## config.mk

```make
export PLATFORM = asap7
export DESIGN_NAME = code_seq_tx
export DESIGN_NICKNAME = d
export VERILOG_FILES = /design/src/rtl/code_seq_tx.sv
export SDC_FILE = /design/constraint.sdc
export NUM_CORES = 1
export LEC_CHECK = 0
export BUFFER_PORTS_ARGS = -buffer_cell BUFx2_ASAP7_75t_R
export CORE_MARGIN = 0.5
export CORE_UTILIZATION = 40
export CORNER = BC
export DETAILED_ROUTE_END_ITERATION = 7
export GPL_ROUTABILITY_DRIVEN = 0
export PLACE_DENSITY = 0.66
export SLEW_MARGIN = 20
export SYNTH_ARGS = -nofsm -noshare
export SYNTH_HDL_FRONTEND = slang
export SYNTH_SLANG_ARGS = --single-unit
```

## constraint.sdc

```tcl
# times in ps, capacitances in fF
create_clock -name clk -period 240 [get_ports clk]
set_input_delay 24 -clock clk [delete_from_list [all_inputs] [get_ports clk]]
set_output_delay 24 -clock clk [all_outputs]
set_load 2 [all_outputs]
```

## src/rtl/code_seq_tx.sv

```systemverilog
// code_seq_tx: drives the unlock sequence 1010 -> 1000 -> 0111 onto a 4-bit
// symbol bus, repeated a programmable number of times, then returns to IDLE_CODE.
// Optional feature macro: CODE_SEQ_TX_PARITY_EN adds the registered parity output p_par.
module code_seq_tx #(
   parameter logic [3:0]  IDLE_CODE = 4'b0000,
   parameter int unsigned CNT_W     = 4
) (
   input  logic             clk,
   input  logic             rst,
   input  logic             start,
   input  logic [CNT_W-1:0] reps,
   input  logic             abort,
   output logic [3:0]       p,
   output logic             p_valid,
   output logic             busy,
   output logic             done
`ifdef CODE_SEQ_TX_PARITY_EN
   ,
   output logic             p_par
`endif
);

   typedef enum logic [1:0] {StIdle, StSym1, StSym2, StSym3} state_e;

   state_e           state_q, state_d;
   logic [CNT_W-1:0] rep_cnt_q, rep_cnt_d;
   logic [3:0]       p_d;
   logic             done_d;

   // Next-state, repetition count and completion pulse.
   always_comb begin
      state_d   = state_q;
      rep_cnt_d = rep_cnt_q;
      done_d    = 1'b0;
      if (state_q == StIdle) begin
         // abort wins over a simultaneous start; the start is dropped
         if (start && !abort) begin
            state_d   = StSym1;
            rep_cnt_d = (reps == '0) ? CNT_W'(1) : reps;
         end
      end else if (abort) begin
         state_d   = StIdle;
         rep_cnt_d = '0;
      end else begin
         unique case (state_q)
            StSym1: state_d = StSym2;
            StSym2: state_d = StSym3;
            StSym3: begin
               if (rep_cnt_q > CNT_W'(1)) begin
                  state_d   = StSym1;
                  rep_cnt_d = rep_cnt_q - CNT_W'(1);
               end else begin
                  state_d   = StIdle;
                  rep_cnt_d = '0;
                  done_d    = 1'b1;
               end
            end
            default: state_d = StIdle;
         endcase
      end
   end

   // Symbol decoded from the next state so p lines up with the state register.
   always_comb begin
      p_d = IDLE_CODE;
      unique case (state_d)
         StSym1:  p_d = 4'b1010;
         StSym2:  p_d = 4'b1000;
         StSym3:  p_d = 4'b0111;
         default: p_d = IDLE_CODE;
      endcase
   end

   // State, count and registered outputs.
   always_ff @(posedge clk or negedge rst) begin
      if (!rst) begin
         state_q   <= StIdle;
         rep_cnt_q <= '0;
         p         <= IDLE_CODE;
         busy      <= 1'b0;
         done      <= 1'b0;
      end else begin
         state_q   <= state_d;
         rep_cnt_q <= rep_cnt_d;
         p         <= p_d;
         busy      <= (state_d != StIdle);
         done      <= done_d;
      end
   end

   assign p_valid = busy;

`ifdef CODE_SEQ_TX_PARITY_EN
   // Even parity tracks p on the same edge, including reset and idle.
   always_ff @(posedge clk or negedge rst) begin
      if (!rst) begin
         p_par <= ^IDLE_CODE;
      end else begin
         p_par <= ^p_d;
      end
   end
`endif

endmodule
```

==> results of run 1 <==
final cells by class:
cell class                 count  area [um2]
tap                           32       0.933
inverter                      13       0.583
tie                           10       0.437
multi-input combinational     32        3.57
timing repair buffer          15        1.09
fill                         116        8.79
sequential                    10        3.79
clock buffer                   4       0.394
synth_stat cells (all sizes together):
| cell type | number | area (um2) |
|---|---|---|
| INV | 13 | 0.583 |
| DFFASRHQN | 10 | 3.79 |
| BUF | 5 | 0.510 |
| AND3 | 4 | 0.350 |
| AO21 | 3 | 0.277 |
| OR3 | 3 | 0.262 |
| AND2 | 2 | 0.175 |
| AND4 | 2 | 0.219 |
| NAND2 | 2 | 0.175 |
| NOR2 | 2 | 0.175 |
| OA211 | 2 | 0.233 |
| OA22 | 2 | 0.292 |
| OAI22 | 2 | 0.292 |
| XOR2 | 2 | 0.335 |
| AO22 | 1 | 0.131 |
| AOI21 | 1 | 0.117 |
| MAJ | 1 | 0.131 |
| OA21 | 1 | 0.102 |
| OA31 | 1 | 0.219 |
| OR2 | 1 | 0.0875 |
| TIEHI | 1 | 0.0437 |
cell families (layout without fill, tap and decap cells):
group	count (synthesis)	in the layout
other	1	10
AO/OA/AOI/OAI	13	13
adder cells (fa/ha/maj)	1	1
flip-flops	10	10
buffers and inverters	18	32
XOR/XNOR	2	2
AND/OR/NAND/NOR	16	16
per-layer routing:
layer  vias up  share of wire  GRT usage  wire, um
M7           -              0          0         0
M2         304           0.38      0.132        46
M5           0          0.050     0.0466         6
M1         232              -          -         -
M6           0              0          0         0
M3          46           0.45      0.107        55
M4           6          0.099    0.00728        12
worst max-delay path, cell delays in order (launching register included):
cell and delay [ps]:
DFFASRHQNx1 61, INVx2 15, MAJx2 29, NOR2x1 18, OA31x2 26
stage by stage:
stage          power, mW  utilization  cells
2_1_floorplan      0.237            -     70
3_3_place_gp       0.249        0.528    111
3_5_place_dp       0.250        0.528    111
4_1_cts            0.306        0.551    116
5_1_grt            0.316        0.551    116
6_report           0.306        0.551    116
state kept, by name (all words and copies together) (netlist names):
name and cells:
busy 1, done 1, p 2, rep_cnt_q 4
state_q 2
power by group through the flow:
stage	combinational [mW]	clock, mW	sequential (mW)
detailed placement	0.135	0	0.114
global route	0.142	0.0596	0.114
finish	0.136	0.0577	0.113
floorplan	0.132	0	0.105
global placement	0.135	0	0.114
CTS	0.136	0.0578	0.113
cells in the final DEF, fill, tap and decap left out, types with 2 or more instances in the layout:
cell type    netlist  final
OA22x2             2      2
BUFx2              3     18
AND3x1             4      4
OR3x1              3      3
AND2x2             2      2
TIEHIx1            1     10
NOR2x1             2      2
OA211x2            2      2
DFFASRHQNx1       10     10
INVx1             12     12
NAND2x1            2      2
OAI22x1            2      2
AO21x1             2      2
final timing paths:
kind / from / end / slack [ps]
min reg2reg: rep_cnt_q[1]$_DFFE_PN0P_ / rep_cnt_q[1]$_DFFE_PN0P_ / 46
min: rst / rep_cnt_q[1]$_DFFE_PN0P_ / 4
max reg2reg: state_q[0]$_DFF_PN0_ / rep_cnt_q[2]$_DFFE_PN0P_ / 77
max: state_q[0]$_DFF_PN0_ / rep_cnt_q[2]$_DFFE_PN0P_ / 77
max in group asynchronous: rst / state_q[0]$_DFF_PN0_ / 225
min in group clk: reps[3] / rep_cnt_q[3]$_DFFE_PN0P_ / 9
==> summary.md, run 1 <==
| Metric | Value |
|---|---|
| Drt total wl | between 100 and 150 um |
| Worst slew pin tran | roughly 49 ps |
| DRC | 0 |
| CTS Buffer Depth | 2 |
| Pwr dens | roughly 28000 nW/um2 |
| Final period util | 0.680 |
| Vias/cell | slightly above 5 |
| Pins Over Slew Limit | 0 |
| Worst Hold Class | in2async |
| Gr ovfl total | 0 |
| Pre-CTS setup slack | about 80 ps |
| Flop pwr share | 0.368 |
| Final Cell Area | about 11 um2 |
| Placed Area | 10.3 um2 |
| Final min period | between 150 and 200 ps |
| Rows | 16 |
| Critical Path AT | 179 ps |
| Setup CP Type | reg2reg |
| Largest net degree at the start of global routing | 11 |
| Clock share of power | 0.188 |
| Crit path capture type | flop |
| Drt pass-1 iters | 2 |
| Max-cap violation count | 0 |
| Buffer count from post-CTS setup fixing | 0 |
| DR iter-0 viols | 5 |
| Synth Register Bits | 10 |
| Slew HR | 0.846 |
| DRT antenna net count | 0 |
| Crit-path max FO | 7 |
| H-tree Lvls | 1 |
| Startpoint Class | flop |
| Port buffer count | 14 |
| Post-layout nets | 93 |
| TritonCTS Buffers | 3 |
| Fin Setup TNS | 0 ps |
| Internal power | 0.193 mW |
| Final Skew | 1.54 ps |
| CTS tree | built |
| RSZ-0062 raised after global routing | no |
| Logic pwr share | 0.444 |
| Ports | 15 |
| Hold-fix buffers, CTS | 1 |
| First-pass GRT wire length | around 210 um |
| All-layer global routing usage | 0.0587 |
| Main combinational cell family by area after synthesis | compound AO/OA/AOI/OAI gates |
| Clock transition at path regs | between 10 and 15 ps |
| Max VDD drop | 8.10 mV |
| Cell Area, Synth | approximately 8.5 um2 |
| Clk Latency, worst-skew pair | around 30 ps |
| HPWL after detailed placement | between 100 and 150 um |
| WL/cell | 1.04 um |
| Worst Slack Setup Final | ~77 ps |
| NetSw | between 0.1 and 0.15 mW |
| Setup violations, final | 0 |
| Final Hold Vio Count | 0 |
| Simple-Gate Fraction of Synth Area | 0.170 |
| Via count | between 500 and 600 |
| Mapped Cells | just over 60 |
| Core Region | 19.6 um2 |
| Clock root buffer | BUFx2 |
| Vias in the first global route | around 560 |
| Adder-cell share of the synthesized area | 0.0154 |
| Lkg Pwr | roughly 4.8 nW |
| XOR/XNOR Fraction of Synth Area | 0.0395 |
| Die Height | approximately 5.6 um |
| Cells on worst reg2reg path | 4 |
| Switching share of power | 0.370 |
| Die W | between 5 and 6 um |
| Worst path required time | roughly 260 ps |
| Hold_ws | roughly 4 ps |
| Sequential element share of the synthesized area | 0.446 |
| Starting density of the core | 0.434 |
| Compound-gate portion of the synthesized area | 0.196 |
| Syn_area_per_cell | around 0.14 um2 |
| Synth cell types | 26 |
| # diodes | 0 |
| Total number of yosys warnings | 1 |
| Maximum clock frequency | a little over 6 GHz |
| Status | completed |
| Fraction of layout cells with a size suffix above 1 | 0.393 |
| Full die area | approximately 31 um2 |
| Area growth syn-to-layout | 27.1% |
| Cts repair resizes | 0 |
| Clk sinks | 10 |
Power figures use the tool's default switching activity.
==> run 2, diff against run 1 <==
Settings changed: PLACE_DENSITY 0.66 to 0.69.
Clock period 240 ps to 130 ps, I/O delays scaled along.
==> run 2 against run 1 <==
The run now ends with negative setup slack unresolved. Final area is 15% higher. Non-clock buffer count is 17 higher. Count of clock-buffer cells in the layout is 1 lower. Clock power is 17% higher. Sequential share of layout area is 4.6 points lower. Wire length is 18% higher. Die area stayed put. Utilization is 8.4 points higher. Hold slack better by 2.5 ps. Largest cell class unchanged.
==> summary.md, run 2 (synthesis results as in run 1) <==
| Metric | Value |
|---|---|
| Status | finished, violations left |
| Failing checks | negative setup slack |
| Starting density of the core | 0.434 (unchanged) |
| Most frequent cells in the layout | BUFx2, INVx1, BUFx3 |
| Drt total wl | 143 um (+18%) |
| Maximum clock frequency | 6.47 GHz (+5.5%) |
| Setup CP Type | reg2reg |
| Final period util | 1.19 (+0.509) |
| Port buffer count | 14 (unchanged) |
| HPWL after detailed placement | 119 um (+17%) |
| Critical Path AT | 169 ps (-10 ps) |
| Final Power | 0.635 mW (+110%) |
| Vias in the first global route | 600 (+6.6%) |
| All-layer global routing usage | 0.0662 (+0.00750) |
| Via count | 643 (+9.4%) |
| CP Buf/Inv Count | 0 (-1) |
| Cells on worst reg2reg path | 4 (unchanged) |
| Pre-CTS setup slack | -22.4 ps (-103 ps) |
| WL/cell | 1.08 um (+3.9%) |
| Critical Path, Cell by Cell | AO21x1 -> OR3x1 -> OA211x2 -> AOI21x1 |
| Core Region | 19.6 um2 (unchanged) |
| Launch point of the worst reg-to-reg path | state_q[0]$_DFF_PN0_ |
| Die W | 5.61 um (unchanged) |
| Commonest non-fill, non-tap cell in the layout | BUFx2 |
| Worst Hold Path EP | rep_cnt_q[1]$_DFFE_PN0P_ |
| Lkg Pwr | 6.54 nW (+36%) |
| Rows | 16 (unchanged) |
| Crit path capture type | flop |
| Worst path required time | 145 ps (-111 ps) |
| Final Skew | 2.04 ps (+0.504 ps) |
| CP top delay family | compound AO/OA/AOI/OAI gates |
| Top Registers | rep_cnt_q: 4 flops, p: 2 flops, state_q: 2 flops |
| Slew HR | 0.871 (+0.0245) |
| Max VDD drop | 13.7 mV (+69%) |
| Die Height | 5.61 um (unchanged) |
| Top reg by flops | rep_cnt_q |
| Placed Cells | 122 (+9.9%) |
| Fraction of layout cells with a size suffix above 1 | 0.500 (+0.107) |
| R2R Setup Slk | -25 ps (-101 ps) |
| Max-cap violation count | 0 (unchanged) |
| CTS Buffer Depth | 2 (unchanged) |
| Clock root buffer | BUFx2 |
| Largest register FFs | 4 (unchanged) |
| CP peak stage delay | 56 ps (-5 ps) |
| Clk Latency, worst-skew pair | 29 ps (about the same) |
| Final min period | 155 ps (-8.56 ps) |
| RSZ-0062 raised after global routing | yes |
| Ports | 15 (unchanged) |
| H-tree Lvls | 1 (unchanged) |
| # fillers | 100 (-14%) |
| First-pass GRT wire length | 239 um (+14%) |
| Final Hold Vio Count | 0 (unchanged) |
| Clock transition at path regs | 14 ps (about the same) |
| Area growth syn-to-layout | 46.5% |
| HP Start | reps[1] |
| CP max-delay cell | DFFASRHQNx1 |
| Crit-path max FO | 6 (-1) |
| Drt pass-1 iters | 2 (unchanged) |
| DRC | 0 (unchanged) |
| # diodes | 0 (unchanged) |
| Post-Layout Cell Count | 132 (+14%) |
| Gr ovfl total | 0 (unchanged) |
| Setup violations, final | 9 (+9) |
| Pins Over Slew Limit | 0 (unchanged) |
| DRT antenna net count | 0 (unchanged) |
| Hold path depth | 4 |
| Startpoint Class | flop |
| Full die area | 31.5 um2 (unchanged) |
| Clk sinks | 10 (unchanged) |
| Worst r2r dst | rep_cnt_q[0]$_DFFE_PN0P_ |
| DR iter-0 viols | 3 (-2) |
| Crit path from | state_q[0]$_DFF_PN0_ |
| Post-layout nets | 110 (+18%) |
| CTS tree | built |
| TritonCTS Buffers | 3 (unchanged) |
| Pwr dens | 51000 nW/um2 (+80%) |
| Worst Slack Setup Final | -24.5 ps (-101 ps) |
| Largest net degree at the start of global routing | 11 (unchanged) |
| Vias/cell | 4.87 (-3.9%) |
| Worst slew pin tran | 41.4 ps (-7.84 ps) |
| Worst Hold Class | in2reg |
run 2: what timing repair did:
| item | 4_1_cts | 5_1_grt |
|---|---|---|
| hold buffers | 3 | 0 |
| setup buffers | 2 | 3 |
| endpoints found under the hold margin | 11 | 0 |
| gates resized for setup | 4 | 1 |
| endpoints found under the setup margin | 9 | 9 |
| pin swaps | 6 | 3 |
run 2: cell type report:
type                            instances  area (um2)  share of cell area
Sequential cell                        10        3.79               0.304
Multi-Input combinational cell         32        3.69               0.296
Timing Repair Buffer                   32        2.80               0.225
Tap cell                               32       0.933              0.0749
Inverter                               13       0.583              0.0468
Tie cell                               10       0.437              0.0351
Clock buffer                            3       0.219              0.0176
run 2: per-stage QoR:
stage          utilization  instance area, um2  setup TNS, ps  hold slack (ps)
6_report             0.635                12.5           -127             6.43
5_1_grt              0.635                12.5           -156             6.17
4_1_cts              0.624                12.2           -119             6.50
3_5_place_dp         0.580                11.4           -111             17.8
3_3_place_gp         0.580                11.4          -96.5             17.8
2_1_floorplan            -                8.95          -58.7            -3.90
run 2: worst min-delay path: cells and delay by family:
kind | cells | cell delay (ps)
buffers and inverters | 2 | 16
AO/OA/AOI/OAI | 2 | 18
run 2: metal layers:
layer	vias to the layer above	routed length (um)	global-route usage
M1	264	-	-
M2	337	52	0.148
M3	37	73	0.133
M4	5	12	0.00728
M5	0	4	0.0376
M6	0	0	0
M7	-	0	0
run 2: how the worst max path moves through the flow:
stage	end	cells past startpoint	slack, ps
2_1_floorplan	rep_cnt_q[0]$_DFFE_PN0P_	5	-18
3_3_place_gp	rep_cnt_q[0]$_DFFE_PN0P_	4	-20
3_5_place_dp	rep_cnt_q[0]$_DFFE_PN0P_	4	-22
4_1_cts	rep_cnt_q[0]$_DFFE_PN0P_	4	-23
5_1_grt	rep_cnt_q[0]$_DFFE_PN0P_	4	-28
6_report	rep_cnt_q[0]$_DFFE_PN0P_	4	-25
run 2: power by group:
group / switching [mW] / internal, mW
clock: 0.0365 / 0.0311
combinational: 0.154 / 0.215
sequential: 0.0376 / 0.161
==> run 3, diff against run 2 <==
Settings changed: MAX_ROUTING_LAYER set to M5.
==> run 3 against run 2 <==
The run still ends with negative setup slack unresolved. Largest power group unchanged. Via count shrank 1.7%. Sequential share of layout area rose by 0.32 points. Wire length is 4.2% lower. Flip-flop and latch count is the same. Global-route usage increased by 1.5 points. Sequential power about the same. Critical path depth unchanged. Total power rose by 4.2%. Largest cell class unchanged. Utilization fell by 0.67 points. Combinational power down 3%.
==> summary.md, run 3 (synthesis results as in run 1) <==
| Metric | Value |
|---|---|
| Max-cap violation count | 0 (unchanged) |
| Final Hold Vio Count | 0 (unchanged) |
| Vias/cell | 4.86 (-0.20%) |
| M4 wire length | 12 um (unchanged) |
| Port buffer count | 14 (unchanged) |
| Maximum clock frequency | 6.74 GHz (+4.1%) |
| Crit path from | state_q[0]$_DFF_PN0_ |
| Critical Path AT | 164 ps (-6 ps) |
| Commonest non-fill, non-tap cell in the layout | BUFx2 |
| Largest net degree at the start of global routing | 11 (unchanged) |
| DRT antenna net count | 0 (unchanged) |
| WL/cell | 1.05 um (-2.7%) |
| Failing checks | negative setup slack |
| Hold_ws | 4.40 ps (-2.03 ps) |
| All-layer global routing usage | 0.0810 (+0.0148) |
| Pins Over Slew Limit | 0 (unchanged) |
| Startpoint Class | flop |
| Setup CP Type | reg2reg |
| Drt pass-1 iters | 2 (unchanged) |
| Via count | 632 (-1.7%) |
| Launch point of the worst reg-to-reg path | state_q[0]$_DFF_PN0_ |
| Lkg Pwr | 6.37 nW (-2.6%) |
| Setup violations, final | 8 (-1) |
| Ports | 15 (unchanged) |
| HPWL after detailed placement | 111 um (-6.0%) |
| TritonCTS Buffers | 3 (unchanged) |
| Clock transition at path regs | 15 ps (about the same) |
| Final min period | 148 ps (-6.08 ps) |
| DR WL M3 | 69 um (-5.5%) |
| Fin Setup TNS | -93.4 ps (+33.5 ps) |
| Full die area | 31.5 um2 (unchanged) |
| Clk sinks | 10 (unchanged) |
| H-tree Lvls | 1 (unchanged) |
| Worst Hold Class | in2async |
| Crit path capture type | flop |
| Drt total wl | 137 um (-4.2%) |
| Vias in the first global route | 616 (+2.7%) |
| Largest register FFs | 4 (unchanged) |
| DRC | 0 (unchanged) |
| First-pass GRT wire length | 229 um (-4.2%) |
| Final period util | 1.14 (-0.0468) |
| Max VDD drop | 15.0 mV (+9.0%) |
| Fraction of layout cells with a size suffix above 1 | 0.510 (+0.0102) |
| Die Height | 5.61 um (unchanged) |
| Top reg by flops | rep_cnt_q |
| Clk Latency, worst-skew pair | 29 ps (about the same) |
| Worst path required time | 145 ps (about the same) |
| Pwr dens | 53700 nW/um2 (+5.3%) |
| Core Region | 19.6 um2 (unchanged) |
| Starting density of the core | 0.434 (unchanged) |
| Slew HR | 0.884 (+0.0135) |
| Routed M2 length | 51 um (-1.9%) |
| Top Registers | rep_cnt_q: 4 flops, p: 2 flops, state_q: 2 flops |
| Clock root buffer | BUFx2 |
| Worst Slack Setup Final | -18.4 ps (+6.08 ps) |
| Post-Route Utilization | 0.629 (-0.00670) |
| Final Skew | 1.48 ps (-0.562 ps) |
| CTS tree | built |
| DR iter-0 viols | 3 (unchanged) |
| Most frequent cells in the layout | BUFx2, INVx1, BUFx3 |
| Rows | 16 (unchanged) |
| Area growth syn-to-layout | 44.9% |
| Status | finished, violations left |
| Worst slew pin tran | 37.1 ps (-4.33 ps) |
| # diodes | 0 (unchanged) |
| Crit-path max FO | 5 (-1) |
| Post-layout nets | 107 (-2.7%) |
| Die W | 5.61 um (unchanged) |
| Gr ovfl total | 0 (unchanged) |
| RSZ-0062 raised after global routing | yes |
| CTS Buffer Depth | 2 (unchanged) |
==> run 3: cell types whose count changed in the layout (fill, tap and decap cells not counted) <==
cell,before,now
BUFx8,0,1
NAND2x1,2,1
NAND2x2,0,1
BUFx6f,4,2
AO22x2,0,1
BUFx3,12,11
AO22x1,1,0
==> run 3: power by group <==
part	total (mW)	internal, mW	switching [mW]	leakage [nW]
clock network	0.106	0.0653	0.0412	0.283
logic	0.357	0.203	0.154	4.98
registers	0.198	0.161	0.0370	1.11
total	0.662	0.430	0.232	6.37
==> run 3: critical path, cell delays in order (launching register included) <==
cell	delay (ps)
DFFASRHQNx1	54
AO21x1	23
OR3x1	21
OA211x2	27
AOI21x1	9
==> run 3: per-stage QoR <==
stage | worst slack (ps) | instance area (um2) | total power, mW | cells
after floorplan | -18.1 | 8.95 | 0.442 | 70
after global placement | -19.7 | 11.4 | 0.527 | 122
after detailed placement | -21.7 | 11.4 | 0.531 | 122
after CTS | -18.0 | 12.3 | 0.660 | 130
after global routing | -22.5 | 12.3 | 0.681 | 130
final | -18.4 | 12.3 | 0.662 | 130
==> run 3: metal layers <==
metal,GRT usage,up-vias,part of all wire
M4,0.00437,3,0.088
M5,0.0346,0,0.029
M2,0.138,338,0.37
M7,-,-,0
M6,-,0,0
M1,-,258,-
M3,0.128,33,0.50
==> run 3: final timing paths <==
kind                                             to  slack [ps]  cells past startpoint
hold reg to reg            rep_cnt_q[0]$_DFFE_PN0P_          46                      1
setup reg to reg           rep_cnt_q[0]$_DFFE_PN0P_         -18                      4
setup / recovery           rep_cnt_q[0]$_DFFE_PN0P_         -18                      4
min in group clk           rep_cnt_q[1]$_DFFE_PN0P_           6                      4
max in group asynchronous            busy$_DFF_PN0_         114                      3
hold / removal             rep_cnt_q[1]$_DFFE_PN0P_           4                      3
==> run 3: area by class of cell <==
cell class                 count  area (um2)
clock buffer                   4       0.394
fill                         106        7.28
inverter                      13       0.583
multi-input combinational     32        3.76
sequential                    10        3.79
tap                           32       0.933
tie                           10       0.437
timing repair buffer          29        2.42
==> run 3: what timing repair did <==
item	4_1_cts	5_1_grt
setup buffers	1	0
pin swaps	6	3
hold buffers	3	0
endpoints found under the hold margin	11	0
resized for setup	6	1
endpoints found under the setup margin	9	8
